Note: the PDK is modified. The flow below ran on ASAP7 with modified .lib files, in which the cells' delays, pin capacitances and power were randomly rescaled. The results are therefore not those of the original ASAP7. The other PDK files (.lef, .gds, wire RC) are unchanged.

**src/rtl/snake_pkg.sv**
```systemverilog
// Shared constants and FSM state type for the cell packet parser.
// PARSER_CHECKSUM_EN adds a fifth checksum byte (and the GET_CK state).
package snake_pkg;
  localparam logic [7:0] HDR_CELL   = 8'hA5;
  localparam logic [7:0] HDR_COMMIT = 8'h5A;
  localparam int GRID_W_DEF = 14;
  localparam int GRID_H_DEF = 8;

`ifdef PARSER_CHECKSUM_EN
  typedef enum logic [2:0] {IDLE, GET_X, GET_Y, GET_V, GET_CK} state_t;
`else
  typedef enum logic [1:0] {IDLE, GET_X, GET_Y, GET_V} state_t;
`endif
endpackage

```
**src/rtl/cell_packet_parser_if.sv**
```systemverilog
// Byte stream in, cell-update / buffer-swap strobes out.
// master: serial front end side; slave: the parser.
interface cell_packet_parser_if;
  logic [7:0] rx_data;
  logic       rx_valid;
  logic [7:0] x;
  logic [7:0] y;
  logic [7:0] dataIn;
  logic       cell_we;
  logic       switchBuffer;
  logic [7:0] err_cnt;

  modport master (output rx_data, rx_valid,
                  input  x, y, dataIn, cell_we, switchBuffer, err_cnt);
  modport slave  (input  rx_data, rx_valid,
                  output x, y, dataIn, cell_we, switchBuffer, err_cnt);
endinterface

```
**src/rtl/byte_gap_timer.sv**
```systemverilog
// Idle-gap watchdog: counts clocks while enabled, restarts on clear.
// expired fires on the clock that would make the count reach TIMEOUT_CYCLES;
// a clear on that same clock suppresses it.
module byte_gap_timer #(
  parameter int TIMEOUT_CYCLES = 50000
) (
  input  logic clk,
  input  logic rst,
  input  logic clear,
  input  logic enable,
  output logic expired
);
  localparam int CW = $clog2(TIMEOUT_CYCLES + 1);

  logic [CW-1:0] cnt;

  // gap count: zero whenever a byte arrives or the parser is idle
  always_ff @(posedge clk or posedge rst) begin
    if (rst)                  cnt <= '0;
    else if (clear || !enable) cnt <= '0;
    else                      cnt <= cnt + CW'(1);
  end

  assign expired = enable && !clear && (cnt == CW'(TIMEOUT_CYCLES - 1));
endmodule

```
**src/rtl/cell_packet_parser.sv**
```systemverilog
// Parses A5,x,y,value[,checksum] cell packets and 5A commit bytes.
// Define PARSER_CHECKSUM_EN to require a trailing x^y^value byte.
module cell_packet_parser
  import snake_pkg::*;
#(
  parameter int GRID_W         = GRID_W_DEF,
  parameter int GRID_H         = GRID_H_DEF,
  parameter int TIMEOUT_CYCLES = 50000
) (
  input  logic               clk,
  input  logic               rst,
  cell_packet_parser_if.slave bus
);
  localparam logic [8:0] GW = 9'(GRID_W);
  localparam logic [8:0] GH = 9'(GRID_H);

  state_t     st, st_nxt;
  logic [7:0] xr, yr;
  logic [7:0] x_q, y_q, d_q, err_q;
  logic       we_q, sb_q;
  logic       wr_ok, commit, drop, expired, in_range;
  logic [7:0] wr_v;
`ifdef PARSER_CHECKSUM_EN
  logic [7:0] vr;
  assign wr_v = vr;
`else
  assign wr_v = bus.rx_data;
`endif

  byte_gap_timer #(.TIMEOUT_CYCLES(TIMEOUT_CYCLES)) u_gap (
    .clk     (clk),
    .rst     (rst),
    .clear   (bus.rx_valid),
    .enable  (st != IDLE),
    .expired (expired)
  );

  assign in_range = ({1'b0, xr} < GW) && ({1'b0, yr} < GH);

  // state register
  always_ff @(posedge clk or posedge rst) begin
    if (rst) st <= IDLE;
    else     st <= st_nxt;
  end

  // next state plus end-of-packet verdict (write / commit / drop)
  always_comb begin
    st_nxt = st;
    wr_ok  = 1'b0;
    commit = 1'b0;
    drop   = 1'b0;
    if (expired) begin
      st_nxt = IDLE;
      drop   = 1'b1;
    end else if (bus.rx_valid) begin
      case (st)
        IDLE: begin
          if (bus.rx_data == HDR_CELL)        st_nxt = GET_X;
          else if (bus.rx_data == HDR_COMMIT) commit = 1'b1;
        end
        GET_X: st_nxt = GET_Y;
        GET_Y: st_nxt = GET_V;
`ifdef PARSER_CHECKSUM_EN
        GET_V: st_nxt = GET_CK;
        GET_CK: begin
          st_nxt = IDLE;
          if (in_range && (bus.rx_data == (xr ^ yr ^ vr))) wr_ok = 1'b1;
          else                                             drop  = 1'b1;
        end
`else
        GET_V: begin
          st_nxt = IDLE;
          if (in_range) wr_ok = 1'b1;
          else          drop  = 1'b1;
        end
`endif
        default: st_nxt = IDLE;
      endcase
    end
  end

  // capture packet fields as they stream in
  always_ff @(posedge clk or posedge rst) begin
    if (rst) begin
      xr <= '0;
      yr <= '0;
`ifdef PARSER_CHECKSUM_EN
      vr <= '0;
`endif
    end else if (bus.rx_valid) begin
      case (st)
        GET_X: xr <= bus.rx_data;
        GET_Y: yr <= bus.rx_data;
`ifdef PARSER_CHECKSUM_EN
        GET_V: vr <= bus.rx_data;
`endif
        default: ;
      endcase
    end
  end

  // registered outputs: strobes, held cell update, saturating drop count
  always_ff @(posedge clk or posedge rst) begin
    if (rst) begin
      x_q   <= '0;
      y_q   <= '0;
      d_q   <= '0;
      err_q <= '0;
      we_q  <= 1'b0;
      sb_q  <= 1'b0;
    end else begin
      we_q <= wr_ok;
      sb_q <= commit;
      if (wr_ok) begin
        x_q <= xr;
        y_q <= yr;
        d_q <= wr_v;
      end
      if (drop && err_q != 8'hFF) err_q <= err_q + 8'd1;
    end
  end

  assign bus.x            = x_q;
  assign bus.y            = y_q;
  assign bus.dataIn       = d_q;
  assign bus.cell_we      = we_q;
  assign bus.switchBuffer = sb_q;
  assign bus.err_cnt      = err_q;
endmodule

```
**src/flat_wrapper.sv**
```systemverilog
// flat-port wrapper written by rule: the top's interface ports become plain ports
module cell_packet_parser_flat import snake_pkg::*;
#(
  parameter int GRID_W         = GRID_W_DEF,
  parameter int GRID_H         = GRID_H_DEF,
  parameter int TIMEOUT_CYCLES = 50000
)
  (clk, rst, bus_rx_data, bus_rx_valid, bus_x, bus_y, bus_dataIn, bus_cell_we, bus_switchBuffer, bus_err_cnt);
  cell_packet_parser_if bus_i ();
  input  logic clk;
  input  logic rst;
  input wire logic [$bits(bus_i.rx_data)-1:0] bus_rx_data;
  input wire logic [$bits(bus_i.rx_valid)-1:0] bus_rx_valid;
  output wire logic [$bits(bus_i.x)-1:0] bus_x;
  output wire logic [$bits(bus_i.y)-1:0] bus_y;
  output wire logic [$bits(bus_i.dataIn)-1:0] bus_dataIn;
  output wire logic [$bits(bus_i.cell_we)-1:0] bus_cell_we;
  output wire logic [$bits(bus_i.switchBuffer)-1:0] bus_switchBuffer;
  output wire logic [$bits(bus_i.err_cnt)-1:0] bus_err_cnt;
  assign bus_i.rx_data = bus_rx_data;
  assign bus_i.rx_valid = bus_rx_valid;
  assign bus_x = bus_i.x;
  assign bus_y = bus_i.y;
  assign bus_dataIn = bus_i.dataIn;
  assign bus_cell_we = bus_i.cell_we;
  assign bus_switchBuffer = bus_i.switchBuffer;
  assign bus_err_cnt = bus_i.err_cnt;
  cell_packet_parser #(.GRID_W(GRID_W), .GRID_H(GRID_H), .TIMEOUT_CYCLES(TIMEOUT_CYCLES)) u_core (.clk(clk), .rst(rst), .bus(bus_i));
endmodule
```
**config.mk**
```make
export PLATFORM = asap7
export DESIGN_NAME = cell_packet_parser_flat
export DESIGN_NICKNAME = d
export VERILOG_FILES = /design/src/rtl/snake_pkg.sv /design/src/rtl/cell_packet_parser_if.sv /design/src/rtl/byte_gap_timer.sv /design/src/rtl/cell_packet_parser.sv /design/src/flat_wrapper.sv
export SDC_FILE = /design/constraint.sdc
export NUM_CORES = 1
export LEC_CHECK = 0
export BUFFER_PORTS_ARGS = -buffer_cell BUFx2_ASAP7_75t_R
export CORE_MARGIN = 1
export CORE_UTILIZATION = 40
export CORNER = WC
export DETAILED_ROUTE_END_ITERATION = 8
export GPL_TIMING_DRIVEN = 0
export PLACE_DENSITY_LB_ADDON = 0.1
export SLEW_MARGIN = 30
export SYNTH_ARGS = -nofsm -noshare
export SYNTH_HDL_FRONTEND = slang
export SYNTH_HIERARCHICAL = 1
export SYNTH_MINIMUM_KEEP_SIZE = 0
export SYNTH_SLANG_ARGS = --single-unit
export WC_NLDM_LIB_FILES = /design/modified/asap7sc7p5t_AO_RVT_SS_nldm_211120.lib /design/modified/asap7sc7p5t_INVBUF_RVT_SS_nldm_220122.lib /design/modified/asap7sc7p5t_OA_RVT_SS_nldm_211120.lib /design/modified/asap7sc7p5t_SIMPLE_RVT_SS_nldm_211120.lib /design/modified/asap7sc7p5t_SEQ_RVT_SS_nldm_220123.lib
```
**constraint.sdc**
```tcl
# times in ps, capacitances in fF
create_clock -name clk -period 1363 [get_ports clk]
set_clock_uncertainty 5 [all_clocks]
set_input_delay 204.45 -clock clk [delete_from_list [all_inputs] [get_ports clk]]
set_output_delay 204.45 -clock clk [all_outputs]
set_load 1 [all_outputs]
```
**asap7_excerpts/config.mk**
```make
# From asap7/config.mk (excerpt)
# The design's config.mk overrides what is set with ?=.
export DONT_USE_CELLS          = *x1p*_ASAP7* *xp*_ASAP7*
export DONT_USE_CELLS          += SDF* ICG*
export IO_PLACER_H             ?= M4
export IO_PLACER_V             ?= M5
export MIN_ROUTING_LAYER       ?= M2
export MIN_CLK_ROUTING_LAYER   ?= M4
export MAX_ROUTING_LAYER       ?= M7
```
**asap7_excerpts/tech.lef**
```lef
# From asap7/lef/asap7_tech_1x_201209.lef (excerpt)
LAYER M1
  TYPE ROUTING ;
  DIRECTION VERTICAL ;
  PITCH 0.036 ;
  WIDTH 0.018 ;
END M1
LAYER M2
  TYPE ROUTING ;
  DIRECTION HORIZONTAL ;
  WIDTH 0.018 ;
  PITCH 0.045 0.036 ;
END M2
LAYER M3
  TYPE ROUTING ;
  DIRECTION VERTICAL ;
  PITCH 0.036 ;
  WIDTH 0.018 ;
END M3
LAYER M4
  TYPE ROUTING ;
  DIRECTION HORIZONTAL ;
  PITCH 0.048 ;
  WIDTH 0.024 ;
END M4
LAYER M5
  TYPE ROUTING ;
  DIRECTION VERTICAL ;
  PITCH 0.048 ;
  WIDTH 0.024 ;
END M5
LAYER M6
  TYPE ROUTING ;
  DIRECTION HORIZONTAL ;
  PITCH 0.064 ;
  WIDTH 0.032 ;
END M6
LAYER M7
  TYPE ROUTING ;
  DIRECTION VERTICAL ;
  PITCH 0.064 ;
  WIDTH 0.032 ;
  TYPE ROUTING ;
  DIRECTION VERTICAL ;
END M7
# From asap7/lef/asap7sc7p5t_28_R_1x_220121a.lef (excerpt)
SITE asap7sc7p5t
  CLASS CORE ;
  SIZE 0.054 BY 0.270 ;
END asap7sc7p5t
```
**asap7_excerpts/setRC.tcl**
```tcl
# From asap7/setRC.tcl (excerpt)
# kohm/um and fF/um, for estimates until the routed wires are extracted.
set_layer_rc -layer M2 -resistance 4.62311E-02 -capacitance 1.84542E-01
set_layer_rc -layer M3 -resistance 3.63251E-02 -capacitance 1.53955E-01
set_layer_rc -layer M4 -resistance 2.03083E-02 -capacitance 1.89434E-01
set_layer_rc -layer M5 -resistance 1.93005E-02 -capacitance 1.71593E-01
set_layer_rc -layer M6 -resistance 1.18619E-02 -capacitance 1.76146E-01
set_layer_rc -layer M7 -resistance 1.25311E-02 -capacitance 1.47030E-01
set_wire_rc -signal -resistance 3.23151E-02 -capacitance 1.73323E-01
set_wire_rc -clock -resistance 5.13971E-02 -capacitance 1.44549E-01
```
**asap7_excerpts/modified/cells.lib**
```liberty
/* Modified .lib (not the original ASAP7 values) */
/* An excerpt, not the whole library; the values are the modified ones that the flow read. Cells:
   for some kinds of gate, the type with the most total area after synthesis (run 1). Some cells of
   the worst setup path after synthesis (run 1) are included. Delay tables are given for some arcs
   of that path, cut to the rows and columns near its slews and loads. Of an arc's conditions, only
   those that set its delay on the path are kept. The other tables are samples, cut to their first
   index points. All files have the units and conditions of the first. Other cells, attributes and
   tables are omitted. */
/* /design/modified/asap7sc7p5t_AO_RVT_SS_nldm_211120.lib (modified) */
library (asap7sc7p5t_AO_RVT_SS_nldm_211120) {
  delay_model : table_lookup;
  capacitive_load_unit (1,ff);
  leakage_power_unit : "1pW";
  time_unit : "1ps";
  voltage_unit : "1V";
  input_threshold_pct_fall : 50;
  input_threshold_pct_rise : 50;
  nom_voltage : 0.63;
  output_threshold_pct_fall : 50;
  output_threshold_pct_rise : 50;
  slew_lower_threshold_pct_fall : 10;
  slew_lower_threshold_pct_rise : 10;
  slew_upper_threshold_pct_fall : 90;
  slew_upper_threshold_pct_rise : 90;
  lu_table_template (delay_template_7x7_x1) {
    variable_1 : input_net_transition;
    variable_2 : total_output_net_capacitance;
  }
  cell (AO31x2_ASAP7_75t_R) {
    area : 0.23328;
    leakage_power () {
      value : 2036.35;
    }
    pin (Y) {
      direction : output;
      function : "(A1 * A2 * A3) + (B)";
      timing () {
        related_pin : "A1";
        timing_sense : positive_unate;
        timing_type : combinational;
        cell_rise (delay_template_7x7_x1) {
          index_1 ("5, 10, 20");
          index_2 ("1.44, 2.88, 5.76");
          values ( \
            "29.554, 35.2835, 45.2934", \
            "30.8474, 36.5732, 46.5852", \
            "33.8972, 39.5937, 49.608" \
          );
        }
      }
    }
    pin (A1) {
      direction : input;
      capacitance : 1.0351;
    }
    pin (A2) {
      direction : input;
      capacitance : 0.961733;
    }
    pin (A3) {
      direction : input;
      capacitance : 0.952311;
    }
    pin (B) {
      direction : input;
      capacitance : 0.867812;
    }
  }
}
/* /design/modified/asap7sc7p5t_INVBUF_RVT_SS_nldm_220122.lib (modified) */
library (asap7sc7p5t_INVBUF_RVT_SS_nldm_211120) {
  lu_table_template (delay_template_7x7_x1) {
    variable_1 : input_net_transition;
    variable_2 : total_output_net_capacitance;
  }
  cell (BUFx2_ASAP7_75t_R) {
    area : 0.0729;
    leakage_power () {
      value : 867.514;
    }
    pin (Y) {
      direction : output;
      function : "A";
    }
    pin (A) {
      direction : input;
      capacitance : 0.471045;
    }
  }
  cell (BUFx4f_ASAP7_75t_R) {
    area : 0.11664;
    pin (Y) {
      direction : output;
      function : "A";
      timing () {
        related_pin : "A";
        timing_sense : positive_unate;
        timing_type : combinational;
        cell_fall (delay_template_7x7_x1) {
          index_1 ("20, 40");
          index_2 ("5.76, 11.52");
          values ( \
            "22.3266, 27.171", \
            "26.657, 31.4978" \
          );
        }
      }
    }
    pin (A) {
      direction : input;
      capacitance : 0.882209;
    }
  }
  cell (INVx1_ASAP7_75t_R) {
    area : 0.04374;
    leakage_power () {
      value : 643.514;
    }
    pin (Y) {
      direction : output;
      function : "!A";
    }
    pin (A) {
      direction : input;
      capacitance : 0.61928;
    }
  }
  cell (INVx2_ASAP7_75t_R) {
    area : 0.05832;
    pin (Y) {
      direction : output;
      function : "!A";
      timing () {
        related_pin : "A";
        timing_sense : negative_unate;
        timing_type : combinational;
        cell_fall (delay_template_7x7_x1) {
          index_1 ("20, 40, 80");
          index_2 ("1.44, 2.88, 5.76, 11.52");
          values ( \
            "8.23485, 10.9173, 15.4773, 24.5261", \
            "11.1067, 14.8412, 20.4816, 29.5939", \
            "14.9933, 20.3001, 28.1492, 39.5473" \
          );
        }
      }
    }
    pin (A) {
      direction : input;
      capacitance : 1.18702;
    }
  }
}
/* /design/modified/asap7sc7p5t_OA_RVT_SS_nldm_211120.lib (modified) */
library (asap7sc7p5t_OA_RVT_SS_nldm_211120) {
  lu_table_template (delay_template_7x7_x1) {
    variable_1 : input_net_transition;
    variable_2 : total_output_net_capacitance;
  }
  power_lut_template (power_template_7x7_x1) {
    variable_1 : input_transition_time;
    variable_2 : total_output_net_capacitance;
  }
  cell (OA21x2_ASAP7_75t_R) {
    area : 0.10206;
    leakage_power () {
      value : 2171.24;
    }
    pin (Y) {
      direction : output;
      function : "(A1 * B) + (A2 * B)";
      timing () {
        related_pin : "B";
        timing_sense : positive_unate;
        timing_type : combinational;
        when : "(A1 * !A2)";
        cell_rise (delay_template_7x7_x1) {
          index_1 ("10, 20, 40, 80");
          index_2 ("1.44, 2.88");
          values ( \
            "25.5336, 30.0441", \
            "27.4856, 32.0048", \
            "31.3463, 35.8628", \
            "37.7844, 42.4326" \
          );
        }
      }
      internal_power () {
        related_pin : "B";
        when : "(!A1 * A2)";
        rise_power (power_template_7x7_x1) {
          index_1 ("5, 10");
          index_2 ("1.44, 2.88");
          values ( \
            "0.104617, 0.109213", \
            "0.103153, 0.107587" \
          );
        }
      }
    }
    pin (A1) {
      direction : input;
      capacitance : 0.682297;
    }
    pin (A2) {
      direction : input;
      capacitance : 0.722089;
    }
    pin (B) {
      direction : input;
      capacitance : 0.707039;
    }
  }
}
/* /design/modified/asap7sc7p5t_SIMPLE_RVT_SS_nldm_211120.lib (modified) */
library (asap7sc7p5t_SIMPLE_RVT_SS_nldm_211120) {
  lu_table_template (delay_template_7x7_x1) {
    variable_1 : input_net_transition;
    variable_2 : total_output_net_capacitance;
  }
  power_lut_template (power_template_7x7_x1) {
    variable_1 : input_transition_time;
    variable_2 : total_output_net_capacitance;
  }
  cell (AND3x1_ASAP7_75t_R) {
    area : 0.08748;
    leakage_power () {
      value : 874.524;
    }
    pin (Y) {
      direction : output;
      function : "(A * B * C)";
    }
    pin (A) {
      direction : input;
      capacitance : 0.598048;
    }
    pin (B) {
      direction : input;
      capacitance : 0.557135;
    }
    pin (C) {
      direction : input;
      capacitance : 0.556274;
    }
  }
  cell (AND4x1_ASAP7_75t_R) {
    area : 0.10206;
    pin (Y) {
      direction : output;
      function : "(A * B * C * D)";
      timing () {
        related_pin : "C";
        timing_sense : positive_unate;
        timing_type : combinational;
        cell_rise (delay_template_7x7_x1) {
          index_1 ("20, 40, 80");
          index_2 ("0.72, 1.44");
          values ( \
            "33.9983, 38.8246", \
            "36.8936, 41.6917", \
            "41.8699, 46.8013" \
          );
        }
      }
    }
    pin (A) {
      direction : input;
      capacitance : 0.602836;
    }
    pin (B) {
      direction : input;
      capacitance : 0.556926;
    }
    pin (C) {
      direction : input;
      capacitance : 0.552967;
    }
    pin (D) {
      direction : input;
      capacitance : 0.573864;
    }
  }
  cell (NAND2x1_ASAP7_75t_R) {
    area : 0.08748;
    leakage_power () {
      value : 917.91;
    }
    pin (Y) {
      direction : output;
      function : "(!A) + (!B)";
      timing () {
        related_pin : "B";
        timing_sense : negative_unate;
        timing_type : combinational;
        cell_rise (delay_template_7x7_x1) {
          index_1 ("10, 20");
          index_2 ("0.72, 1.44");
          values ( \
            "14.3799, 19.4807", \
            "18.0744, 22.9893" \
          );
        }
      }
      internal_power () {
        related_pin : "B";
        rise_power (power_template_7x7_x1) {
          index_1 ("5, 10");
          index_2 ("0.72, 1.44");
          values ( \
            "0.0929004, 0.0958062", \
            "0.089085, 0.0927234" \
          );
        }
      }
    }
    pin (A) {
      direction : input;
      capacitance : 0.934148;
    }
    pin (B) {
      direction : input;
      capacitance : 0.933688;
    }
  }
  cell (NOR3x1_ASAP7_75t_R) {
    area : 0.16038;
    leakage_power () {
      value : 1043.36;
    }
    pin (Y) {
      direction : output;
      function : "(!A * !B * !C)";
      timing () {
        related_pin : "A";
        timing_sense : negative_unate;
        timing_type : combinational;
        cell_rise (delay_template_7x7_x1) {
          index_1 ("5, 10");
          index_2 ("0.72, 1.44, 2.88");
          values ( \
            "10.7002, 14.4079, 21.6178", \
            "11.5207, 15.2687, 22.5176" \
          );
        }
      }
    }
    pin (A) {
      direction : input;
      capacitance : 1.08825;
    }
    pin (B) {
      direction : input;
      capacitance : 1.0549;
    }
    pin (C) {
      direction : input;
      capacitance : 1.01519;
    }
  }
  cell (OR3x1_ASAP7_75t_R) {
    area : 0.08748;
    leakage_power () {
      value : 817.183;
    }
    pin (Y) {
      direction : output;
      function : "(A) + (B) + (C)";
      timing () {
        related_pin : "A";
        timing_sense : positive_unate;
        timing_type : combinational;
        cell_rise (delay_template_7x7_x1) {
          index_1 ("5, 10, 20");
          index_2 ("0.72, 1.44");
          values ( \
            "13.2831, 16.6481", \
            "14.4872, 17.8689", \
            "16.8887, 20.2524" \
          );
        }
      }
    }
    pin (A) {
      direction : input;
      capacitance : 0.686474;
    }
    pin (B) {
      direction : input;
      capacitance : 0.638629;
    }
    pin (C) {
      direction : input;
      capacitance : 0.63928;
    }
  }
  cell (TIEHIx1_ASAP7_75t_R) {
    area : 0.04374;
    leakage_power () {
      value : 0.496549;
    }
    pin (H) {
      direction : output;
      function : "1";
    }
  }
  cell (XNOR2x2_ASAP7_75t_R) {
    area : 0.16038;
    leakage_power () {
      value : 2525.57;
    }
    pin (Y) {
      direction : output;
      function : "(A * B) + (!A * !B)";
      timing () {
        related_pin : "A";
        timing_sense : positive_unate;
        timing_type : combinational;
        when : "B";
        cell_rise (delay_template_7x7_x1) {
          index_1 ("5, 10, 20");
          index_2 ("1.44, 2.88, 5.76");
          values ( \
            "23.8472, 28.2482, 35.8523", \
            "24.8368, 29.2394, 36.8443", \
            "26.7874, 31.1819, 38.7892" \
          );
        }
      }
    }
    pin (A) {
      direction : input;
      capacitance : 1.16383;
    }
    pin (B) {
      direction : input;
      capacitance : 1.10784;
    }
  }
}
/* /design/modified/asap7sc7p5t_SEQ_RVT_SS_nldm_220123.lib (modified) */
library (asap7sc7p5t_SEQ_RVT_SS_nldm_220123) {
  lu_table_template (delay_template_7x7) {
    variable_1 : input_net_transition;
    variable_2 : total_output_net_capacitance;
  }
  power_lut_template (passive_power_template_7x1) {
    variable_1 : input_transition_time;
  }
  cell (DFFASRHQNx1_ASAP7_75t_R) {
    area : 0.37908;
    leakage_power () {
      value : 3684.04;
    }
    pin (QN) {
      direction : output;
      function : "IQN";
      timing () {
        related_pin : "CLK";
        timing_sense : non_unate;
        timing_type : rising_edge;
        cell_rise (delay_template_7x7) {
          index_1 ("5, 10, 20");
          index_2 ("0.72, 1.44, 2.88");
          values ( \
            "73.1488, 81.0356, 94.1137", \
            "74.9355, 82.8366, 95.9109", \
            "78.5423, 86.451, 99.5268" \
          );
        }
      }
    }
    pin (CLK) {
      direction : input;
      capacitance : 0.542477;
      internal_power () {
        when : "(!D * !RESETN * !SETN * !QN)";
        rise_power (passive_power_template_7x1) {
          index_1 ("5, 10, 20");
          values ( \
            "0.220759, 0.219124, 0.216534" \
          );
        }
      }
    }
    pin (D) {
      direction : input;
      capacitance : 0.659764;
    }
    pin (RESETN) {
      direction : input;
      capacitance : 0.880031;
    }
    pin (SETN) {
      direction : input;
      capacitance : 1.28301;
    }
    ff (IQN,IQNN) {
      clear : "!SETN";
      clocked_on : "CLK";
      next_state : "!D";
      preset : "!RESETN";
    }
  }
}
```
# results with the modified .lib
* Use of the excerpt's cells after synthesis (run 1)
Instances and area:
- DFFASRHQNx1 | count 68, area of all instances 25.777 µm²
- NAND2x1 | count 41, area of all instances 3.587 µm²
- OA21x2 | count 35, area of all instances 3.572 µm²
- INVx1 | count 54, area of all instances 2.362 µm²
- AND3x1 | count 16, area of all instances 1.400 µm²
- OR3x1 | count 15, area of all instances 1.312 µm²
- BUFx2 | count 11, area of all instances 0.802 µm²
- XNOR2x2 | count 4, area of all instances 0.642 µm²
- AND4x1 | count 5, area of all instances 0.510 µm²
- NOR3x1 | count 3, area of all instances 0.481 µm²
- AO31x2 | count 2, area of all instances 0.467 µm²
- BUFx4f | count 1, area of all instances 0.117 µm²
- TIEHIx1 | count 2, area of all instances 0.087 µm²
- INVx2 | count 1, area of all instances 0.058 µm²
- types not in the excerpt (20) | count 49, area of all instances 5.570 µm²
- all cells | count 307, area of all instances 46.743 µm²

* Worst setup path after synthesis (run 1), arc by arc
No wires, ideal clock.
Launch: kind input to register, input arrival 204.4 ps
Arcs:
- INVx1 | timing arc A->Y, transitions fall->rise, input transition 0.0 ps, fanout 3, load capacitance 1.65 fF, cell delay 9.2 ps, output arrival 213.7 ps
- AND2x2 | timing arc B->Y, transitions rise->rise, input transition 17.5 ps, fanout 6, load capacitance 3.52 fF, cell delay 29.6 ps, output arrival 243.2 ps
- AND4x1 | timing arc C->Y, transitions rise->rise, input transition 25.1 ps, fanout 1, load capacitance 0.56 fF, cell delay 33.6 ps, output arrival 276.9 ps
- AND3x1 | timing arc C->Y, transitions rise->rise, input transition 15.7 ps, fanout 2, load capacitance 1.31 fF, cell delay 30.6 ps, output arrival 307.5 ps
- INVx1 | timing arc A->Y, transitions rise->fall, input transition 20.8 ps, fanout 4, load capacitance 2.18 fF, cell delay 13.8 ps, output arrival 321.3 ps
- AND3x1 | timing arc B->Y, transitions fall->fall, input transition 16.9 ps, fanout 2, load capacitance 2.97 fF, cell delay 27.6 ps, output arrival 348.9 ps
- NAND3x2 | timing arc A->Y, transitions fall->rise, input transition 25.3 ps, fanout 9, load capacitance 7.56 fF, cell delay 43.6 ps, output arrival 392.5 ps
- INVx2 | timing arc A->Y, transitions rise->fall, input transition 76.1 ps, fanout 5, load capacitance 4.23 fF, cell delay 23.3 ps, output arrival 415.8 ps
- BUFx4f | timing arc A->Y, transitions fall->fall, input transition 25.0 ps, fanout 10, load capacitance 8.91 fF, cell delay 26.1 ps, output arrival 441.9 ps
- NAND2x1 | timing arc B->Y, transitions fall->rise, input transition 18.2 ps, fanout 1, load capacitance 0.71 fF, cell delay 17.3 ps, output arrival 459.2 ps
- OA21x2 | timing arc B->Y, transitions rise->rise, input transition 30.3 ps, fanout 1, load capacitance 0.66 fF, cell delay 27.0 ps, output arrival 486.2 ps
At the end point: data arrival time 486.2 ps, data required time 1325.6 ps, path slack 839.4 ps

# results with the modified .lib
==> flow_summary.toml, run 1 <==
[status]
status = "finished clean"

[sta]
fin_crit_sh_pct = 38.9
final.min_clock_period_ps = 530
slew_violations = 0
clock.fmax_mhz = 1890
worst_pin_slew_ps = 170
hold_ws_ps = 78.0
setup_viol = 0
slew_headroom_pct = 46.9
rsz0062_at_grt = "no"
hold_violations = 0
postLayoutSetupSlackWorst_ps = 833
fin_setup_tns_ps = 0

[floorplanning]
rows = 39
core_sq_um = 113
die_w_um = 12.8
die_y_um = 12.8
dieArea_sq_um = 164
ios = 45
initial_utilization_pct = 41.3

[cts]
cts-htree-levels = 3
cts.clk_slew.worst_paths_ps = 23
cts_setup_buffers = 0
cts-buffers-inserted = 9
cts_root_buffer = "BUFx4"
cts_max_path_buffers = 2
cts_tree = "done"
clock_sinks = 68
cts_hold_buf = 0
post_cts_resized = 0
clock_latency_ps = 54

[yosys]
async_flop_share_pct = 100
syn_area_per_cell_sq_um = 0.152
ys_ff_latch = 68
yosysTopAreaCell = "DFFASRHQNx1"
netlist_area_sq_um = 46.7
ys_seq_area_share_pct = 55.1
ys_types = 34
synthesis.instances = 307
synthTopCellsByArea = "DFFASRHQNx1 55%, NAND2x1 7.7%, OA21x2 7.6%, INVx1 5.1%, AND3x1 3.0%"
synth_ff_type = "DFFASRHQNx1"
synth.yosys.warnings = 34
synth_top_area_share_pct = 55.1

[min_path]
min_to = "u_core/bus.x[4]"
hp-start = "u_core/bus.x[4]"
hold_path_class = "flip-flop to flip-flop"
min_delay_path_depth = 2

[placed_design]
placed_area_sq_um = 55.8
place.gp.congestion = 0.557
dp_slack_ps = 780
place_inst = 497
dp_hpwl_um = 585
io_buffers = 44

[drt]
drt_iter0_drc = 38
num_vias = 2990
routed_wl_um = 821
routed_via_density = 5.83
ant_nets = 0
first_pass_iters = 4
drc = 0
wl_per_cell_um = 1.60

[critical_path]
slowest_stage = "DFFASRHQNx1"
max_stage_delay_ps = 119
path_delay_family = "simple AND/OR/NAND/NOR gates"
arrival_ps = 550
reg2reg_slack_ps = 833
critical_path.startpoint_type = "flip-flop"
r2r_cells = 11
worstPathRequired_ps = 1383
crit_fanout = 10
cp_cell_sequence = "NAND2x1 -> AND2x2 -> AND4x1 -> AND3x1 -> INVx1 -> AND3x1 -> NAND3x2 -> INVx2 -> BUFx4f -> NAND2x1 -> OA21x2"
timing.rr.end = "u_core/bus.y[0]"
crit_type = "flip-flop to flip-flop"
worst-path-stages = 11
worst_setup_path_end_kind = "flip-flop"
r2r_start = "u_core/st[0]"
critPathBufInv = 3

[power]
cellPowerDensity_nw_per_um2 = 2300
power_mw = 0.133
peakVddDrop_mv = 1.61
leakagePower_nw = 422

[global_route]
grt_overflow = 0
grt_pass1_wl_mm = 1.38
first_global_vias = 2918
grt_max_degree = 27
grt_use_total_pct = 6.49

[final_layout]
syn2layout_area_growth_pct = 23.9
diodes = 0
final_util_pct = 51.2
drive_above_1_share_pct = 32.6
instances_no_fill = 513
design_area_sq_um = 57.9
nFillCells = 622
nNetsFinal = 441

[run]
max-cap-violations = 0
-- cells in the mapped netlist, types with 3 or more instances --
master	number
NAND2x1	41
DFFASRHQNx1	68
NOR3x1	3
AND3x1	16
OA21x2	35
OR5x1	4
XNOR2x2	4
OR3x1	15
OR4x1	7
INVx1	54
BUFx2	11
AND5x1	3
NOR2x1	4
AND4x1	5
AND2x2	10
-- kinds of logic after synthesis --
kind of cell | Yosys count | synth area share [%]
other | 2 | 0.187
buffers and inverters | 70 | 7.95
and+or+nand+nor | 116 | 23.6
xor gates and xnor gates | 7 | 2.46
DFF | 68 | 55.1
AOI/OAI and AO/OA | 44 | 10.6
-- flip-flops by register name, indices dropped and copies added (netlist names) --
register,count
u_core/yr,8
u_core/bus.x,8
u_core/xr,8
u_core/bus.switchBuffer,1
u_core/bus.cell_we,1
u_core/bus.err_cnt,8
u_core/bus.dataIn,8
u_core/u_gap/cnt,16
u_core/bus.y,8
u_core/st,2
-- report_power, final --
part           leakage, nW  switching (mW)  total, mW  internal (mW)
Clock                 19.8          0.0190     0.0395         0.0205
Sequential             138         0.00827     0.0583         0.0498
Combinational          264          0.0186     0.0356         0.0167
-- cells in the final DEF (no fill, tap or decap), types with 3 or more instances in the layout --
master | Yosys | layout
BUFx2 | 11 | 55
AND5x1 | 3 | 3
TIEHIx1 | 2 | 68
BUFx4 | 0 | 9
AND4x1 | 5 | 5
AND2x2 | 10 | 10
NOR3x1 | 3 | 3
INVx1 | 54 | 53
INVx3 | 0 | 3
XNOR2x2 | 4 | 4
AND3x1 | 16 | 16
NOR2x1 | 4 | 4
OA21x2 | 35 | 35
OR3x1 | 15 | 15
DFFASRHQNx1 | 68 | 68
OR5x1 | 4 | 4
OR4x1 | 7 | 7
NAND2x1 | 41 | 41
-- worst max-delay path by stage --
stage                  from                    to  slack, ps
2_1_floorplan  bus_rx_valid       u_core/bus.x[0]        839
3_3_place_gp   bus_rx_valid       u_core/bus.y[0]        785
3_5_place_dp   bus_rx_valid  u_core/bus.dataIn[6]        780
4_1_cts        u_core/st[0]  u_core/bus.dataIn[6]        831
5_1_grt        u_core/st[0]       u_core/bus.y[0]        807
6_report       u_core/st[0]       u_core/bus.y[0]        833
-- layer usage --
metal / vias to the layer above / track usage [%] / routed length, um
M6: 0 / 0 / 0
M1: 1162 / - / -
M2: 1662 / 15.1 / 344
M4: 34 / 2.91 / 73
M5: 0 / 2.31 / 24
M3: 132 / 11.9 / 378
M7: - / 0 / 0
-- layout make-up --
cell class / instances / area [sq um] / share of cell area [%]
sequential: 68 / 25.8 / 44.5
multi-input combinational: 167 / 17.2 / 29.6
timing repair buffer: 46 / 3.85 / 6.65
tie: 68 / 2.97 / 5.14
inverter: 55 / 2.45 / 4.23
tap: 78 / 2.27 / 3.93
clock buffer: 13 / 1.88 / 3.25
buffer: 15 / 1.30 / 2.24
clock inverter: 3 / 0.248 / 0.428
-- tightest hold or removal path, cell delays in order, from the launching register on --
cell,delay [ps]
DFFASRHQNx1,76
INVx1,10
AND2x2,21
No activity file was read; power rests on OpenSTA's default activity.
==> inputs of run 2 (changes only) <==
==> constraint.sdc (replaced) <==
# times in ps, capacitances in fF
create_clock -name clk -period 470 [get_ports clk]
set_clock_uncertainty 5 [all_clocks]
set_input_delay 70.5 -clock clk [delete_from_list [all_inputs] [get_ports clk]]
set_output_delay 70.5 -clock clk [all_outputs]
set_load 1 [all_outputs]
# results with the modified .lib
==> flow_summary.toml, run 2 (synthesis gave the netlist of run 1 again) <==
[cts]
cts-htree-levels = 3
clock_latency_ps = 53
cts_root_buffer = "BUFx4"
clock_sinks = 68
cts_tree = "done"
cts-buffers-inserted = 9
cts_max_path_buffers = 2
cts.clk_slew.worst_paths_ps = 22

[critical_path]
cp_common_cell = "INVx1"
cp_cell_sequence = "OR3x1 -> OR2x2 -> INVx1 -> AND3x1 -> INVx1 -> AND3x2 -> AO22x2 -> BUFx6f -> OR4x2 -> XNOR2x1"
reg2reg_slack_ps = 28
cp-startpoint = "u_core/u_gap/cnt[0]"
r2r_cells = 10
path_delay_family = "simple AND/OR/NAND/NOR gates"
max_stage_delay_ps = 119
arrival_ps = 462
crit_fanout = 9
slowest_stage = "DFFASRHQNx1"
critPathBufInv = 3
crit_type = "flip-flop to flip-flop"
r2r_start = "u_core/u_gap/cnt[0]"
worst_setup_path_end_kind = "flip-flop"
critical_path.startpoint_type = "flip-flop"
timing.rr.end = "u_core/bus.err_cnt[2]"
worstPathRequired_ps = 490

[placed_design]
dp_slack_ps = -48.5
place.gp.congestion = 0.552
io_buffers = 44
dp_hpwl_um = 585

[global_route]
grt_use_total_pct = 6.61
grt_overflow = 0
first_global_vias = 2926
grt_max_degree = 27
grt_pass1_wl_mm = 1.39

[final_layout]
regArea_sq_um = 25.8
diodes = 0
final_util_pct = 51.7
multi_input_area_sq_um = 17.2
nNetsFinal = 448
nFillCells = 640
drive_above_1_share_pct = 34.0
layout_common_cells = "68 x DFFASRHQNx1, 68 x TIEHIx1, 56 x BUFx2"
top_register = "u_core/u_gap/cnt"
syn2layout_area_growth_pct = 25.1
largest_reg_flops = 16

[drt]
drt_iter0_drc = 71
drc = 0
routed_wl_um = 828
ant_nets = 0
routed_via_density = 5.83
wl_per_cell_um = 1.60
num_vias = 3027
first_pass_iters = 3

[floorplanning]
initial_utilization_pct = 41.3
ios = 45
dieArea_sq_um = 164
die_w_um = 12.8
rows = 39
die_y_um = 12.8
core_sq_um = 113

[run]
max-cap-violations = 0

[power]
power_mw = 0.387
leakagePower_nw = 426
cellPowerDensity_nw_per_um2 = 6620
peakVddDrop_mv = 3.48

[sta]
slew_violations = 0
postLayoutSetupSlackWorst_ps = 28.4
fin_crit_sh_pct = 94.0
clock.fmax_mhz = 2260
final.min_clock_period_ps = 442
slew_headroom_pct = 46.7
setup_viol = 0
worst_pin_slew_ps = 171
rsz0062_at_grt = "no"
hold_violations = 0

[status]
status = "finished clean"

[min_path]
hold_path_class = "primary input to asynchronous set/reset pin"
-- run 2: layout make-up --
class                   count  area share (%)
multi-input cells         167            29.5
plain buffers              15            2.27
inverters                  55            4.19
repair buffers             53            7.61
flip-flops and latches     68            44.1
tie cells                  68            5.09
clock inverters             1           0.125
clock buffers              14            3.27
well taps                  78            3.89
-- run 2: worst max path at each step --
stage                                        to  depth (start not counted)
after floorplan                 u_core/bus.x[0]                         11
after global placement          u_core/bus.y[0]                         11
after detailed placement        u_core/bus.y[0]                         11
after CTS                       u_core/bus.y[0]                         11
after global routing      u_core/bus.err_cnt[1]                         10
final                     u_core/bus.err_cnt[2]                         10
-- run 2: what timing repair did --
item | CTS | global route
hold buffers | 0 | 1
setup buffers | 5 | 1
pin swaps | 1 | 1
resized for setup | 1 | 0
endpoints found under the setup margin | 29 | 8
endpoints found under the hold margin | 0 | 1
-- run 2: per-stage QoR --
step	TNS, ps	hold WS [ps]	cells	area [sq um]
after floorplan	-40.2	70.8	373	49.7
after global placement	-661	79.2	495	55.2
after detailed placement	-769	61.8	497	55.8
after CTS	0	0.321	517	58.3
after global routing	0	14.0	519	58.5
final	0	16.7	519	58.5
-- run 2: metal layers --
metal	vias up	routed length, um	global-route usage (%)
M1	1176	-	-
M2	1701	354	15.6
M3	118	393	12.3
M4	32	58	2.38
M5	0	22	2.43
M6	0	0	0
M7	-	0	0
-- run 2: worst register-to-register path, stage by stage, from the launching register on --
cell	delay [ps]
DFFASRHQNx1	119
OR3x1	48
OR2x2	31
INVx1	9
AND3x1	32
INVx1	17
AND3x2	27
AO22x2	42
BUFx6f	20
OR4x2	51
XNOR2x1	15
-- run 2: where the power goes --
part / internal [mW] / switching, mW
Sequential: 0.145 / 0.0211
Combinational: 0.0531 / 0.0581
Clock: 0.0587 / 0.0509
Total: 0.256 / 0.130
==> inputs of run 3 (changes only) <==
--- a/config.mk
+++ b/config.mk
@@ -12,6 +12,7 @@
 export DETAILED_ROUTE_END_ITERATION = 8
 export GPL_TIMING_DRIVEN = 0
 export PLACE_DENSITY_LB_ADDON = 0.1
+export REMOVE_ABC_BUFFERS = 1
 export SLEW_MARGIN = 30
 export SYNTH_ARGS = -nofsm -noshare
 export SYNTH_HDL_FRONTEND = slang
# results with the modified .lib
==> flow_summary.toml, run 3 (synthesis gave the netlist of run 1 again) <==
[status]
status = "finished clean"

[global_route]
grt_use_total_pct = 6.17
grt_max_degree = 28
grt_overflow = 0
grt_pass1_wl_mm = 1.31
first_global_vias = 2765

[cts]
cts_tree = "done"
clock_sinks = 68
cts_root_buffer = "BUFx4"
cts_hold_buf = 0
cts-htree-levels = 3
cts_max_path_buffers = 2
clock_latency_ps = 54
cts-buffers-inserted = 9
cts.clk_slew.worst_paths_ps = 24

[final_layout]
largest_reg_flops = 16
drive_above_1_share_pct = 31.6
nNetsFinal = 433
instances_no_fill = 505
diodes = 0
top_register = "u_core/u_gap/cnt"
layout_common_cells = "68 x DFFASRHQNx1, 68 x TIEHIx1, 53 x INVx1"
nFillCells = 597
syn2layout_area_growth_pct = 21.6

[drt]
routed_via_density = 5.92
num_vias = 2991
wl_per_cell_um = 1.57
drc = 0
wl_m4_um = 54
m2Wirelength_um = 332
routed_wl_um = 791
dr_wl_m3_um = 368
drt_iter0_drc = 53
first_pass_iters = 4
ant_nets = 0

[floorplanning]
die_y_um = 12.8
initial_utilization_pct = 41.3
dieArea_sq_um = 164
die_w_um = 12.8
rows = 39
ios = 45
core_sq_um = 113

[critical_path]
timing.rr.end = "u_core/bus.err_cnt[3]"
crit_type = "flip-flop to flip-flop"
crit_fanout = 15
r2r_start = "u_core/st[0]"
r2r_cells = 10
arrival_ps = 478
worst_setup_path_end_kind = "flip-flop"
worstPathRequired_ps = 490
cp-startpoint = "u_core/st[0]"
reg2reg_slack_ps = 12
critical_path.startpoint_type = "flip-flop"

[placed_design]
dp_hpwl_um = 546
dp_slack_ps = -131
io_buffers = 44
place.gp.congestion = 0.500
place_inst = 482

[run]
max-cap-violations = 0

[power]
cellPowerDensity_nw_per_um2 = 6490
leakagePower_nw = 410
power_mw = 0.369
peakVddDrop_mv = 3.90

[sta]
rsz0062_at_grt = "no"
clock.fmax_mhz = 2180
slew_violations = 0
worst_pin_slew_ps = 176
final.min_clock_period_ps = 458
slew_headroom_pct = 45.0
setup_viol = 0
fin_crit_sh_pct = 97.4
hold_violations = 0
postLayoutSetupSlackWorst_ps = 12.1
fin_setup_tns_ps = 0

[min_path]
hold_path_class = "primary input to asynchronous set/reset pin"
-- run 3: changes by cell type in the layout (fill, tap and decap cells not counted), sizes merged --
cell,delta
INV,+4
BUF,-18
-- run 3: worst max path at each step --
stage                            end  slack (ps)  cells past startpoint
6_report       u_core/bus.err_cnt[3]          12                     10
4_1_cts        u_core/bus.err_cnt[3]           8                     10
5_1_grt        u_core/bus.err_cnt[3]         0.4                     10
2_1_floorplan   u_core/bus.dataIn[1]         -71                     10
3_5_place_dp         u_core/bus.x[3]        -131                     10
3_3_place_gp         u_core/bus.x[3]        -129                     10
-- run 3: critical path, stage by stage (launching register included) --
cell         delay, ps
DFFASRHQNx1         83
BUFx3               23
NAND2x2             28
AND2x4              37
AND4x1              36
AND3x1              33
INVx1               16
AND3x1              28
AO22x2              59
OR5x1               60
XNOR2x1             15
-- run 3: metal layers --
layer / GRT usage (%) / vias up / part of all wire (%)
M3: 11.1 / 118 / 47
M4: 2.09 / 37 / 6.8
M1: - / 1147 / -
M2: 14.4 / 1689 / 42
M6: 0 / 0 / 0
M5: 3.01 / 0 / 4.4
M7: 0 / - / 0
-- run 3: power breakdown --
group	switching (mW)	total (mW)	internal, mW
clock network	0.0559	0.0942	0.0383
registers	0.0232	0.168	0.145
logic	0.0557	0.107	0.0508
-- run 3: metrics by stage --
step	util [%]	area (sq um)	hold WS, ps
after floorplan	-	48.3	70.5
after CTS	50.1	56.7	3.49
after global placement	47.6	53.8	78.8
final	50.3	56.9	4.68
after global routing	50.3	56.9	2.04
after detailed placement	48.2	54.5	66.0
-- run 3: area by class of cell --
type	instances	area, sq um	area share (%)
flip-flops and latches	68	25.8	45.3
multi-input cells	167	17.3	30.4
repair buffers	53	4.46	7.85
tie cells	68	2.97	5.23
inverters	55	2.46	4.33
well taps	78	2.27	4.00
clock buffers	11	1.24	2.18
clock inverters	5	0.394	0.692
-- run 3: repair_timing --
action	CTS	global route
hold endpoints to repair	0	0
setup buffers	5	2
setup endpoints to repair	33	1
pin swaps	1	0
gates resized for setup	3	0
